`src/rtl/path_reader.sv`:
```
// path_reader: drains a location stack into a local path buffer, then
// replays the buffer in reverse pop order so the path comes out start-to-end.
// Each popped entry takes three cycles (CHK -> POP -> CAP). The replay phase
// can emit one word per cycle when the downstream keeps outReady high.
module path_reader #(
    parameter int W     = 8,
    parameter int DEPTH = 64,
    localparam int CW   = $clog2(DEPTH + 1),
    localparam int IW   = $clog2(DEPTH)
) (
    input  logic          clk,
    input  logic          rst,
    input  logic          start,
    input  logic          stkEmpty,
    input  logic [W-1:0]  stkLoc,
    output logic          stkPop,
    output logic [W-1:0]  outLoc,
    output logic          outValid,
    input  logic          outReady,
    output logic [CW-1:0] pathLen,
    output logic          busy,
    output logic          done,
    output logic          ovf
);

    typedef enum logic [2:0] {
        IDLE,
        CHK,
        POP,
        CAP,
        EMIT,
        DONE
    } state_t;

    state_t        state_q, state_d;
    logic [CW-1:0] cnt_q, cnt_d;
    logic [IW-1:0] idx_q, idx_d;
    logic [CW-1:0] len_q, len_d;
    logic          ovf_q, ovf_d;
    logic          wr_en;

    // Path storage. It has no reset: replay only reads slots written during
    // the current drain.
    logic [W-1:0]  path_mem [DEPTH];

    // State register and counters, cleared asynchronously
    always_ff @(posedge clk or posedge rst) begin
        if (rst) begin
            state_q <= IDLE;
            cnt_q   <= '0;
            idx_q   <= '0;
            len_q   <= '0;
            ovf_q   <= 1'b0;
        end else begin
            state_q <= state_d;
            cnt_q   <= cnt_d;
            idx_q   <= idx_d;
            len_q   <= len_d;
            ovf_q   <= ovf_d;
        end
    end

    // Next-state logic: drain the stack, then walk the buffer back to slot 0
    always_comb begin
        state_d = state_q;
        cnt_d   = cnt_q;
        idx_d   = idx_q;
        len_d   = len_q;
        ovf_d   = ovf_q;
        wr_en   = 1'b0;
        unique case (state_q)
            IDLE, DONE: begin
                if (start) begin
                    cnt_d   = '0;
                    len_d   = '0;
                    ovf_d   = 1'b0;
                    state_d = CHK;
                end
            end
            CHK: begin
                if (stkEmpty) begin
                    if (cnt_q == '0) begin
                        state_d = DONE;
                    end else begin
                        idx_d   = IW'(cnt_q - 1'b1);
                        state_d = EMIT;
                    end
                end else if (cnt_q == CW'(DEPTH)) begin
                    // Buffer is full but the stack still has entries:
                    // stop without popping and flag the overflow.
                    ovf_d   = 1'b1;
                    state_d = DONE;
                end else begin
                    state_d = POP;
                end
            end
            POP: begin
                state_d = CAP;
            end
            CAP: begin
                wr_en   = 1'b1;
                cnt_d   = cnt_q + 1'b1;
                len_d   = cnt_q + 1'b1;
                state_d = CHK;
            end
            EMIT: begin
                if (outReady) begin
                    if (idx_q == '0) begin
                        state_d = DONE;
                    end else begin
                        idx_d = idx_q - 1'b1;
                    end
                end
            end
            default: begin
                state_d = IDLE;
            end
        endcase
    end

    // Capture the stack word that appears the cycle after the pop
    always_ff @(posedge clk) begin
        if (wr_en) begin
            path_mem[cnt_q[IW-1:0]] <= stkLoc;
        end
    end

    // Moore outputs decoded from the current state
    always_comb begin
        stkPop   = (state_q == POP);
        outValid = (state_q == EMIT);
        outLoc   = (state_q == EMIT) ? path_mem[idx_q] : '0;
        busy     = (state_q != IDLE) && (state_q != DONE);
        done     = (state_q == DONE);
        pathLen  = len_q;
        ovf      = ovf_q;
    end

endmodule

```
`config.mk`:
```
export PLATFORM = asap7
export DESIGN_NAME = path_reader
export DESIGN_NICKNAME = d
export VERILOG_FILES = /design/src/rtl/path_reader.sv
export SDC_FILE = /design/constraint.sdc
export NUM_CORES = 1
export LEC_CHECK = 0
export BUFFER_PORTS_ARGS = -buffer_cell BUFx2_ASAP7_75t_R
export CORE_MARGIN = 0.5
export CORE_UTILIZATION = 50
export CORNER = BC
export CTS_BUF_LIST = BUFx4_ASAP7_75t_R BUFx8_ASAP7_75t_R
export CTS_CLUSTER_SIZE = 40
export DETAILED_ROUTE_END_ITERATION = 16
export GPL_TIMING_DRIVEN = 0
export PLACE_DENSITY = 0.72
export SLEW_MARGIN = 20
export SYNTH_ARGS = -nofsm -noshare
export SYNTH_HDL_FRONTEND = slang
export SYNTH_SLANG_ARGS = --single-unit
```
`constraint.sdc`:
```
# times in ps, capacitances in fF
create_clock -name clk -period 235 [get_ports clk]
set_clock_uncertainty 5 [all_clocks]
set_input_delay 11.75 -clock clk [delete_from_list [all_inputs] [get_ports clk]]
set_output_delay 11.75 -clock clk [all_outputs]
set_load 2 [all_outputs]
```
Word level (Yosys, flattened, before mapping)
Memories as Yosys holds them, arrays and structs flattened. Cells that the tools add are included.

Memories: 1. Output and inout bits: 20. Input bits: 13. RAM bits: 512. Register bits after elaboration: 17.

Reductions and logical operators: 13. Mux-type cells: 22. Eq/ne operators: 15. $add $sub $neg: 3.

Memory list: path_mem (depth 64, bits a word 8, read ports 1, clocked after memory_dff 0, write ports 1, line 44) `logic [W-1:0] path_mem [DEPTH];`.

Operators by type and width (number): $mux 6 (4); $mux 3 (5); $pmux 3 s5 (1); $pmux 7 s2 (1); $ne 2x2->1 const B (6); $pmux 6 s2 (1); $sub 6x1->6 const B (2); $mux 8 (1); $add 7x1->7 const B (1); $eq 7x7->1 const B (1); $logic_not 7->1 (1); $mux 1 (7); $mux 7 (1); $eq 3x2->1 const B (2); $eq 3x3->1 const B (2); $logic_not 6->1 (1); $reduce_bool 2->1 (3); $reduce_and 5->1 (1); $ne 2x1->1 const B (2); $reduce_and 4->1 (1); $eq 3x1->1 const B (1); $logic_not 3->1 (1); $ne 3x3->1 const B (1); $reduce_and 3->1 (1); other kinds (5) (5).

Depth between registers and ports, before layout
Gate-level depths: netlist (run 1).

Word-level depth: 4. Mapped depth: 10. Gate-level depth less buffers: 7.

Least setup slack after synthesis (run 1)
No wires, ideal clock.

Path type: register to register. Start: register state_q[0]. End: memory path_mem[15][3]. Data required time: 214.8 ps. Setup slack: 3.6 ps. Data arrival time: 211.2 ps. Stages on the path, launching flop included: 9. Period minus slack after synthesis: 231.4 ps. Library setup time: 15.2 ps. Cells stage by stage: DFFASRHQNx1 -> BUFx3 -> OR5x1 -> BUFx6f -> NOR2x1 -> BUFx3 -> BUFx3 -> AND3x1 -> AO21x1.

Cells in the longest elaborated chain, start to end: 4.

Ends and longest elaborated chain: start, declared (line 35) `state_t state_q, state_d;`; start signal, assigned (line 55) `state_q <= state_d;`; $eq 3x2->1 (line 71) `unique case (state_q)`; $mux 1 (line 71); $mux 1 (line 123) `if (wr_en) begin`; $mux 1 (implied by the code) (line 124) `path_mem[cnt_q[IW-1:0]] <= stkLoc;`; end, declared (line 44).

No other way between the ends.

Final worst setup path (run 1)
Start: register idx_q[0]. End: output port outLoc[1].

Cells in the longest elaborated chain, start to end: 2.

Ends and longest elaborated chain: start, declared (line 37) `logic [IW-1:0] idx_q, idx_d;`; start signal, assigned (line 57) `idx_q <= idx_d;`; $mem_v2 64x8; $mux 8 (line 132) `outLoc = (state_q == EMIT) ? path_mem[idx_q] : '0;`; end, declared (line 17) `output logic [W-1:0] outLoc,`.

No other way between the ends.

==> key figures, run 1 <==
Worst setup path
  • Critical Path End Type: output port
  • Worst Setup EP: outLoc[1]
  • Reg-to-reg startpoint: state_q[2]
  • R2r endpoint: path_mem[47][5]
  • R2R Setup Slk: -23 ps
  • Worst path cell trace: BUFx6f > BUFx12f > NOR2x2 > BUFx6f > AO33x2 > OR4x1 > OA211x2 > AO32x1 > BUFx2
  • Worst path required time: 218 ps
  • CP Launch Point: idx_q[0]
  • Slowest stage cell on the critical path: DFFASRHQNx1
  • CP top delay family: compound AO/OA/AOI/OAI gates
  • Crit path top cell by count: BUFx6f
  • Worst EP arrival: 344 ps
  • Worst Reg2Reg Path Length in Cells: 11
  • Maximum fanout along the worst path: 10
  • Setup CP Type: reg2out
  • CP Depth: 9
  • Worst path max stage delay: 43 ps
  • Crit path launch type: register
  • Worst path bufs/invs: 4

Route
  • Via Count: 29490
  • Routed Antenna Nets: 0
  • DR pass1 iterations: 5
  • Drt drc: 0
  • Final WL: 12.22 mm
  • DR iter-0 viols: 788
  • Vias per inst: 8.593
  • Routed WL per cell: 3.560 microns

Timing
  • Least-Margin Pin Slew: 99.37 ps
  • Final min period: 360.7 ps
  • Period utilization: 1.535
  • Final hold vios: 0
  • Setup tns final: -2614 ps
  • Fmax: 2772 MHz
  • Final setup fails: 195
  • Worst setup margin: -125.7 ps
  • RSZ-0062 raised after global routing: yes
  • Final Max Tran Viols: 0
  • Max_slew headroom: 0.6895

Yosys
  • YS warnings: 1
  • Post-synthesis xor/xnor area fraction: 0.0008752
  • Largest area contributor in the netlist: DFFHQNx1
  • Area share of and/or/nand/nor cells after synthesis: 0.2564
  • Syn_area_per_cell: 0.1259 sq um
  • Compound-Gate Fraction of Synth Area: 0.2332
  • FF+latch count, synth: 529
  • Yosys top cell area share: 0.4074
  • Adder-Cell Fraction of Synth Area: 0
  • Largest cells by area after synthesis: DFFHQNx1 41%, AO21x1 13%, NOR2x1 12%, NAND2x1 7.5%, OA211x2 7.1%
  • Mapped Area: 366.5 sq um
  • Largest family of logic cells by synthesized area: simple AND/OR/NAND/NOR gates
  • Register area share after synthesis: 0.4250
  • Synth cell types: 44
  • Synth Instances: 2910

Clock tree
  • Root Driver: BUFx8
  • CTS max path bufs: 3
  • # H-tree levels: 2
  • Clock sink count: 529
  • Clock slew at reported path FFs: 12 ps
  • Worst-skew pair later-pin latency: 73 ps
  • Num CTS Buffers: 60
  • CTS tree: built

Status
  • Status: finished with violations
  • Violated checks: negative setup slack

GRT
  • Largest net degree at the start of global routing: 18
  • Grt ovf: 0
  • Vias in the first global route: 24700
  • Aggregate global-route resource usage: 0.1778
  • Global-route wire length before repair: 16.50 mm

Finish
  • Antenna Cells: 0
  • Fill count: 3605
  • Layout area overhead: 14.38%
  • Final Util: 0.5750
  • Nets: 3149
  • Share of layout cells above drive strength 1: 0.2961
  • Final cell count without fillers: 3432

Power and ir drop
  • Leak: 302.8 nW
  • Pwr dens: 29350 nW/um^2
  • VDD IR max: 11750 uV

Placed design
  • Port bufs: 24
  • Post-DP HPWL: 8.156 mm
  • Cells after DPL: 3201
  • Routability Congestion: 0.6620

Floorplanning
  • Ports: 33
  • Chip Width: 28.07 microns
  • Die height: 28.07 microns
  • Area of the die: 788.1 sq um
  • Core box area: 729.0 sq um
  • Core Rows: 100
  • Initial Util: 0.5027

Worst hold path
  • Worst Hold Class: in2reg

Run
  • MaxCap Viol Count: 0
synthesized netlist by cell type:
| cell type | count |
|---|---|
| INVx3 | 2 |
| AO222x2 | 2 |
| AO33x2 | 21 |
| AO221x1 | 2 |
| DFFHQNx1 | 512 |
| AOI211x1 | 2 |
| AO32x1 | 7 |
| BUFx6f | 14 |
| AND5x2 | 3 |
| OR2x2 | 8 |
| OR4x1 | 49 |
| OA33x2 | 2 |
| AND4x1 | 14 |
| AO31x2 | 2 |
| NOR2x1 | 486 |
| OAI21x1 | 6 |
| AO21x2 | 1 |
| INVx2 | 6 |
| XNOR2x2 | 2 |
| AOI21x1 | 7 |
| AO22x1 | 3 |
| AND3x1 | 44 |
| INVx1 | 227 |
| AO32x2 | 1 |
| DFFASRHQNx1 | 17 |
| OR5x1 | 2 |
| NAND3x1 | 1 |
| AOI22x1 | 1 |
| AO21x1 | 524 |
| AND2x2 | 39 |
| OR3x1 | 46 |
| BUFx2 | 167 |
| NAND2x1 | 316 |
| OA211x2 | 224 |
| NOR2x2 | 2 |
| BUFx3 | 60 |
| NOR3x1 | 1 |
| OA21x2 | 48 |
| OA31x2 | 1 |
| TIEHIx1 | 1 |
| AND5x1 | 4 |
| AND2x4 | 22 |
| BUFx4f | 9 |
| AO211x2 | 2 |
worst min path at each step:
stage,cells after the start,startpoint,endpoint
2_1_floorplan,2,stkEmpty,state_q[1]
3_3_place_gp,1,path_mem[47][4],path_mem[47][4]
3_5_place_dp,1,path_mem[42][6],path_mem[42][6]
4_1_cts,6,stkEmpty,ovf
5_1_grt,5,stkLoc[3],path_mem[47][3]
6_report,5,stkLoc[3],path_mem[47][3]
placed cells by master, fill, tap and decap left out, types with 44 or more instances in the layout:
cell type and n:
BUFx2 139, OA211x2 224, DFFHQNx1 512, OA21x2 48, BUFx3 79, BUFx6f 111
OR3x1 44, OR4x1 49, AO21x1 523, BUFx8 75, INVx1 224, NOR2x1 458
NAND2x1 310
routing by layer:
metal,track usage,wire length [microns]
M7,0.001337,14
M6,0.001347,57
M5,0.06684,725
M4,0.07512,2029
M3,0.3439,5560
M2,0.3888,3832
repair_timing:
item / in CTS / in global routing
pin swaps: 48 / 27
setup buffers: 81 / 31
hold endpoints to repair: 251 / 0
cloned: 15 / 8
setup endpoints to repair: 467 / 233
gates resized for setup: 314 / 68
hold buffers: 36 / 0
report_power, final:
| part | internal, mW | switching, mW | total [mW] |
|---|---|---|---|
| clock | 1.67 | 1.26 | 2.93 |
| sequential | 3.69 | 0.143 | 3.84 |
| combinational | 2.47 | 3.06 | 5.53 |
| total | 7.84 | 4.47 | 12.3 |
registers in the layout, indices dropped and copies added, names as in the netlist:
name and count:
path_mem 512, pathLen 7, idx_q 6, ovf 1
state_q 3
per-stage QoR:
step / instance area, sq um / power [mW] / setup WS [ps] / hold WS, ps
floorplan: 367.2 / 7.385 / 3.581 / 15.11
global placement: 376.3 / 8.519 / -87.77 / 31.25
detailed placement: 376.3 / 8.540 / -87.33 / 31.81
CTS: 412.9 / 12.01 / -117.4 / 1.773
global route: 419.2 / 12.38 / -126.4 / 4.303
finish: 419.2 / 12.30 / -125.7 / 5.364
worst reg2reg max path, stage by stage, from the launching register on:
cell and delay [ps]:
DFFASRHQNx1 42, BUFx6f 15, BUFx12f 14, INVx8 7, OR5x1 35, BUFx6f 18
BUFx3 17, BUFx6f 12, OR3x1 24, BUFx6f 19, BUFx12f 25, OA21x2 17
logic make-up after synthesis:
| logic type | count (synthesis) |
|---|---|
| simple gates | 1037 |
| compound gates | 856 |
| flops | 529 |
| buf+inv | 485 |
| other cells | 1 |
| xor+xnor | 2 |
cell type report:
cell class / instances / area, sq um / area share
buffer: 204 / 24.26 / 0.05788
clock buffer: 97 / 15.37 / 0.03666
clock inverter: 10 / 0.6561 / 0.001565
inverter: 235 / 10.64 / 0.02539
multi-input combinational: 1903 / 184.8 / 0.4409
sequential: 529 / 155.7 / 0.3715
tap: 251 / 7.319 / 0.01746
tie: 17 / 0.7436 / 0.001774
timing repair buffer: 185 / 19.60 / 0.04675
timing repair inverter: 1 / 0.04374 / 0.0001043
(Power assumes the default switching activity.)
==> inputs of run 2 (changes only) <==
- PLACE_DENSITY: 0.72 -> 0.7
- clock period: 235 -> 360 ps (I/O delays scaled with it)
==> run 2 against run 1 <==
Net effect:
- the run still ends with negative setup slack unresolved
- via count is 1.5% lower
- total power is 36% lower
- utilization is 2.3 points lower
- sequential cell count stayed put
- die area stayed put
- combinational power is 38% lower
- setup slack better by 120 ps
- global-route usage hardly changed
- critical endpoint is now outLoc[7]
==> key figures, run 2 (same netlist as run 1, synthesis figures left out) <==
Status
  • Status: finished with violations
  • Violated checks: negative setup slack

Route
  • Routed Antenna Nets: 0
  • Drt drc: 0
  • DRT M2 WL: 3.917 mm
  • Vias per inst: 8.627
  • Final WL: 12.16 mm
  • M3 wire len: 5.657 mm
  • DR pass1 iterations: 4
  • Via Count: 29050
  • Routed WL per cell: 3.612 microns
  • M4 wire len: 1.948 mm
  • DR iter-0 viols: 877

Clock tree
  • Root Driver: BUFx8
  • CTS max path bufs: 3
  • Clock slew at reported path FFs: 13 ps
  • Worst-skew pair later-pin latency: 72 ps
  • Num CTS Buffers: 61
  • Clock sink count: 529
  • # H-tree levels: 2
  • CTS tree: built

Power and ir drop
  • Leak: 278.9 nW
  • Share of total power in combinational logic: 0.433
  • Internal Dissipation: 5.058 mW
  • Sw Pwr: 2.870 mW
  • Power share of the clock group: 0.250
  • VDD IR max: 7080 uV
  • Switching Share: 0.3620
  • Pwr dens: 19710 nW/um^2
  • Part of the power in registers: 0.316
  • Pwr Total: 7.929 mW

Timing
  • RSZ-0062 raised after global routing: yes
  • Hold Slack: 6.689 ps
  • Max_slew headroom: 0.6792
  • Least-Margin Pin Slew: 102.7 ps
  • Setup tns final: -16.86 ps
  • Final Max Tran Viols: 0
  • Final hold vios: 0
  • Fmax: 2745 MHz
  • Final min period: 364.3 ps
  • Period utilization: 1.012
  • Final setup fails: 6
  • Worst setup margin: -4.329 ps

GRT
  • Largest net degree at the start of global routing: 18
  • Global-route wire length before repair: 16.45 mm
  • Vias in the first global route: 24440
  • Grt ovf: 0
  • Aggregate global-route resource usage: 0.1777

Worst setup path
  • Worst path bufs/invs: 4
  • Worst path max stage delay: 44 ps
  • Worst path required time: 337 ps
  • CP top delay family: compound AO/OA/AOI/OAI gates
  • Critical Path End Type: output port
  • Slowest stage cell on the critical path: DFFASRHQNx1
  • Crit path launch type: register
  • Worst path cell trace: BUFx6f > BUFx4f > BUFx6f > NAND2x1 > OA211x2 > OR4x1 > OA211x2 > AO32x1 > BUFx2
  • Setup CP Type: reg2out
  • Worst EP arrival: 341 ps
  • Reg-to-reg startpoint: state_q[0]
  • CP Launch Point: idx_q[1]
  • Maximum fanout along the worst path: 10

Floorplanning
  • Initial Util: 0.5027
  • Chip Width: 28.07 microns
  • Core box area: 729.0 sq um
  • Core Rows: 100
  • Ports: 33
  • Area of the die: 788.1 sq um
  • Die height: 28.07 microns

Placed design
  • Port bufs: 24
  • Post-DP HPWL: 8.197 mm
  • Routability Congestion: 0.6636
  • Post-DP Area: 376.3 sq um

Finish
  • Nets: 3081
  • Most frequent cells in the layout: 524 x AO21x1, 512 x DFFHQNx1, 486 x NOR2x1
  • Max FFs per register: 512
  • Final Cell Area: 402.3 sq um
  • Share of layout cells above drive strength 1: 0.2673
  • Antenna Cells: 0
  • Layout area overhead: 9.763%
  • Most common cell after layout, fill and taps aside: AO21x1

Run
  • MaxCap Viol Count: 0

Worst hold path
  • Worst Hold Class: in2reg
  • Worst hold start: stkLoc[1]
## run 2: what timing repair did
item                                    4_1_cts  5_1_grt
gates cloned                                  0        1
endpoints found under the setup margin        8        8
resized for setup                            85       45
endpoints found under the hold margin        71        0
hold buffers                                 34        0
pin swaps                                     0       25
setup buffers                                 3       17
## run 2: per-layer routing
layer	global-route usage	vias up	part of all wire
M2	0.3958	15660	0.32
M4	0.06711	424	0.16
M7	0	-	0
M6	0	0	0.0017
M1	-	10020	-
M5	0.05374	18	0.050
M3	0.3553	2924	0.47
## run 2: cell type report
class                           count  area, sq um
Timing Repair Buffer               79        6.794
Clock buffer                      101        16.21
Tap cell                          251        7.319
Multi-Input combinational cell   1895        180.1
Inverter                          235        10.50
Fill cell                        3774        326.7
Tie cell                           17       0.7436
Clock inverter                     10       0.6707
Buffer                            250        24.14
Sequential cell                   529        155.7
## run 2: power groups by stage
stage / sequential [mW] / clock [mW] / combinational, mW
after floorplan: 2.56 / 0 / 2.26
after global placement: 2.57 / 0 / 2.99
after detailed placement: 2.57 / 0 / 3.00
after CTS: 2.51 / 1.97 / 3.15
after global routing: 2.51 / 2.05 / 3.43
final: 2.51 / 1.99 / 3.44
## run 2: path summary, 6_finish.rpt
kind | cells after the start | to | slack, ps
max reg2reg | 8 | path_mem[15][7] | 82
max | 9 | outLoc[7] | -4
max in group asynchronous | 7 | idx_q[2] | 321
min in group asynchronous | 7 | idx_q[4] | 13
min reg2reg | 1 | path_mem[47][3] | 32
min | 4 | path_mem[33][1] | 7
## run 2: worst register-to-register path: cells and delay by family, from the launching register on
kind,cells,stage delay (ps)
and+or+nand+nor,3,106
buffers and inverters,4,100
DFF,1,47
AOI/OAI and AO/OA,1,13
## run 2: per-stage QoR
step	worst slack [ps]	cells	util
6_report	-4.329	3367	0.5518
5_1_grt	-8.201	3367	0.5518
4_1_cts	-1.571	3349	0.5464
3_5_place_dp	30.19	3201	0.5161
3_3_place_gp	27.63	3201	0.5161
2_1_floorplan	124.2	2926	-
==> inputs of run 3 (changes only) <==
- CORE_ASPECT_RATIO: default -> 0.75
- CORE_UTILIZATION: 50 -> 45
- PLACE_DENSITY: 0.7 -> 0.65
- clock period: 360 -> 390 ps (I/O delays scaled with it)
==> run 3 against run 2 <==
Net effect:
- the run still ends with negative setup slack unresolved
- clock power fell by 14%
- cell count fell by 1.5%
- cell area fell by 2.2%
- register-to-register slack improved by 29 ps
- routed wire length rose by 4.1%
- utilization fell by 6.5 points
- total power fell by 11%
- first-iteration DRC count rose by 1.7%
- via count rose by 1.8%
- largest cell class unchanged
==> key figures, run 3 (same netlist as run 1, synthesis figures left out) <==
Clock tree
  • Root Driver: BUFx8
  • Worst-skew pair later-pin latency: 73 ps
  • # H-tree levels: 2
  • Num CTS Buffers: 59
  • CTS max path bufs: 3
  • Clock slew at reported path FFs: 13 ps
  • Clock sink count: 529
  • CTS tree: built

Worst setup path
  • Crit path launch type: register
  • Worst path max stage delay: 54 ps
  • Worst EP arrival: 366 ps
  • R2R Setup Slk: 111 ps
  • R2r endpoint: path_mem[15][1]
  • CP top delay family: buffers and inverters
  • Maximum fanout along the worst path: 10
  • Critical Path End Type: output port
  • Worst Reg2Reg Path Length in Cells: 8
  • Reg-to-reg startpoint: state_q[1]
  • Crit path top cell by count: BUFx3
  • Worst path required time: 366 ps
  • Worst path bufs/invs: 3
  • Slowest stage cell on the critical path: DFFASRHQNx1
  • Worst path cell trace: BUFx3 > NOR2x2 > BUFx3 > AO33x2 > OR4x1 > AND4x1 > AO32x1 > BUFx2
  • Setup CP Type: reg2out

Timing
  • Hold Slack: 6.185 ps
  • RSZ-0062 raised after global routing: no
  • Final min period: 390.3 ps
  • Final hold vios: 0
  • Final Max Tran Viols: 0
  • Worst setup margin: -0.2846 ps
  • Max_slew headroom: 0.6931
  • Least-Margin Pin Slew: 98.20 ps
  • Period utilization: 1.001
  • Final setup fails: 1
  • Fmax: 2562 MHz

Worst hold path
  • Hold depth: 5
  • Worst min-delay path endpoint: state_q[2]
  • Worst Hold Class: in2reg
  • Worst hold start: stkEmpty

Finish
  • Fill count: 4080
  • Final Cell Area: 393.5 sq um
  • Most frequent cells in the layout: 524 x AO21x1, 512 x DFFHQNx1, 486 x NOR2x1
  • Share of layout cells above drive strength 1: 0.2588
  • Layout area overhead: 7.380%
  • Reg area: 155.7 sq um
  • Final Util: 0.4870
  • Nets: 3059
  • Max FFs per register: 512
  • Antenna Cells: 0
  • Most common cell after layout, fill and taps aside: AO21x1
  • Multi-input gate area: 179.8 sq um

Floorplanning
  • Ports: 33
  • Chip Width: 33.95 microns
  • Core box area: 808.0 sq um
  • Area of the die: 873.0 sq um
  • Core Rows: 91
  • Initial Util: 0.4536
  • Die height: 25.71 microns

Status
  • Status: finished with violations
  • Violated checks: negative setup slack

Power and ir drop
  • Sw Pwr: 2.652 mW
  • Internal Dissipation: 4.371 mW
  • VDD IR max: 6816 uV
  • Part of the power in registers: 0.329
  • Pwr dens: 17850 nW/um^2
  • Pwr Total: 7.023 mW
  • Leak: 271.1 nW
  • Power share of the clock group: 0.244
  • Share of total power in combinational logic: 0.426
  • Switching Share: 0.3775

Route
  • Vias per inst: 8.918
  • Routed WL per cell: 3.820 microns
  • DR pass1 iterations: 5
  • Routed Antenna Nets: 0
  • Final WL: 12.66 mm
  • DR iter-0 viols: 892
  • Via Count: 29560
  • Drt drc: 0

Placed design
  • Port bufs: 24
  • Post-DP HPWL: 8.644 mm
  • Post-DP Area: 375.6 sq um
  • Routability Congestion: 0.6709

GRT
  • Grt ovf: 0
  • Global-route wire length before repair: 17.04 mm
  • Largest net degree at the start of global routing: 18
  • Vias in the first global route: 24100
  • Aggregate global-route resource usage: 0.1685

Run
  • MaxCap Viol Count: 0
run 3: how the worst max path moves through the flow:
stage                        start        end  slack [ps]  cells past startpoint
final                     idx_q[2]  outLoc[4]        -0.3                      8
after global routing      idx_q[1]  outLoc[7]         0.3                      9
after CTS                 idx_q[2]  outLoc[1]           4                      8
after detailed placement  idx_q[2]  outLoc[1]          59                      8
after global placement    idx_q[2]  outLoc[1]          60                      8
after floorplan           idx_q[2]  outLoc[1]         153                      7
run 3: what timing repair did:
item | CTS | global route
endpoints found under the hold margin | 70 | 0
setup buffers | 0 | 0
gates resized for setup | 3 | 7
hold buffers | 35 | 0
setup endpoints to repair | 7 | 4
run 3: layer usage:
| metal | global-route usage | wire length [microns] |
|---|---|---|
| M2 | 0.4069 | 4548 |
| M7 | 0 | 0 |
| M4 | 0.09674 | 2426 |
| M3 | 0.2975 | 5315 |
| M5 | 0.03202 | 352 |
| M6 | 0 | 20 |
run 3: metrics by stage:
| stage | TNS [ps] | cells | setup slack (ps) |
|---|---|---|---|
| 6_report | -0.2846 | 3315 | -0.2846 |
| 3_3_place_gp | 0 | 3178 | 59.70 |
| 5_1_grt | 0 | 3315 | 0.3129 |
| 4_1_cts | 0 | 3315 | 4.195 |
| 2_1_floorplan | 0 | 2926 | 152.7 |
| 3_5_place_dp | 0 | 3178 | 58.94 |
run 3: final cells by class:
type                    count  share of cell area
clock inverters             8            0.001186
tie cells                  17            0.001890
inverters                 235             0.02656
clock buffers              94             0.03753
plain buffers             250             0.05246
repair buffers             59             0.01093
multi-input cells        1895              0.4568
well taps                 228             0.01689
flip-flops and latches    529              0.3958
run 3: power groups by stage:
stage | Clock, mW | Combinational [mW] | Sequential (mW)
2_1_floorplan | 0 | 2.09 | 2.36
6_report | 1.72 | 2.99 | 2.31
4_1_cts | 1.70 | 2.87 | 2.31
5_1_grt | 1.77 | 2.99 | 2.32
3_3_place_gp | 0 | 2.83 | 2.37
3_5_place_dp | 0 | 2.84 | 2.37
run 3: worst reg2reg max path, stage delays in order (launching register included):
cell and delay [ps]:
DFFASRHQNx1 46, BUFx3 25, OR5x1 38, BUFx6f 19, NOR2x1 36, BUFx3 37
BUFx3 26, AND3x1 26, AO21x1 12
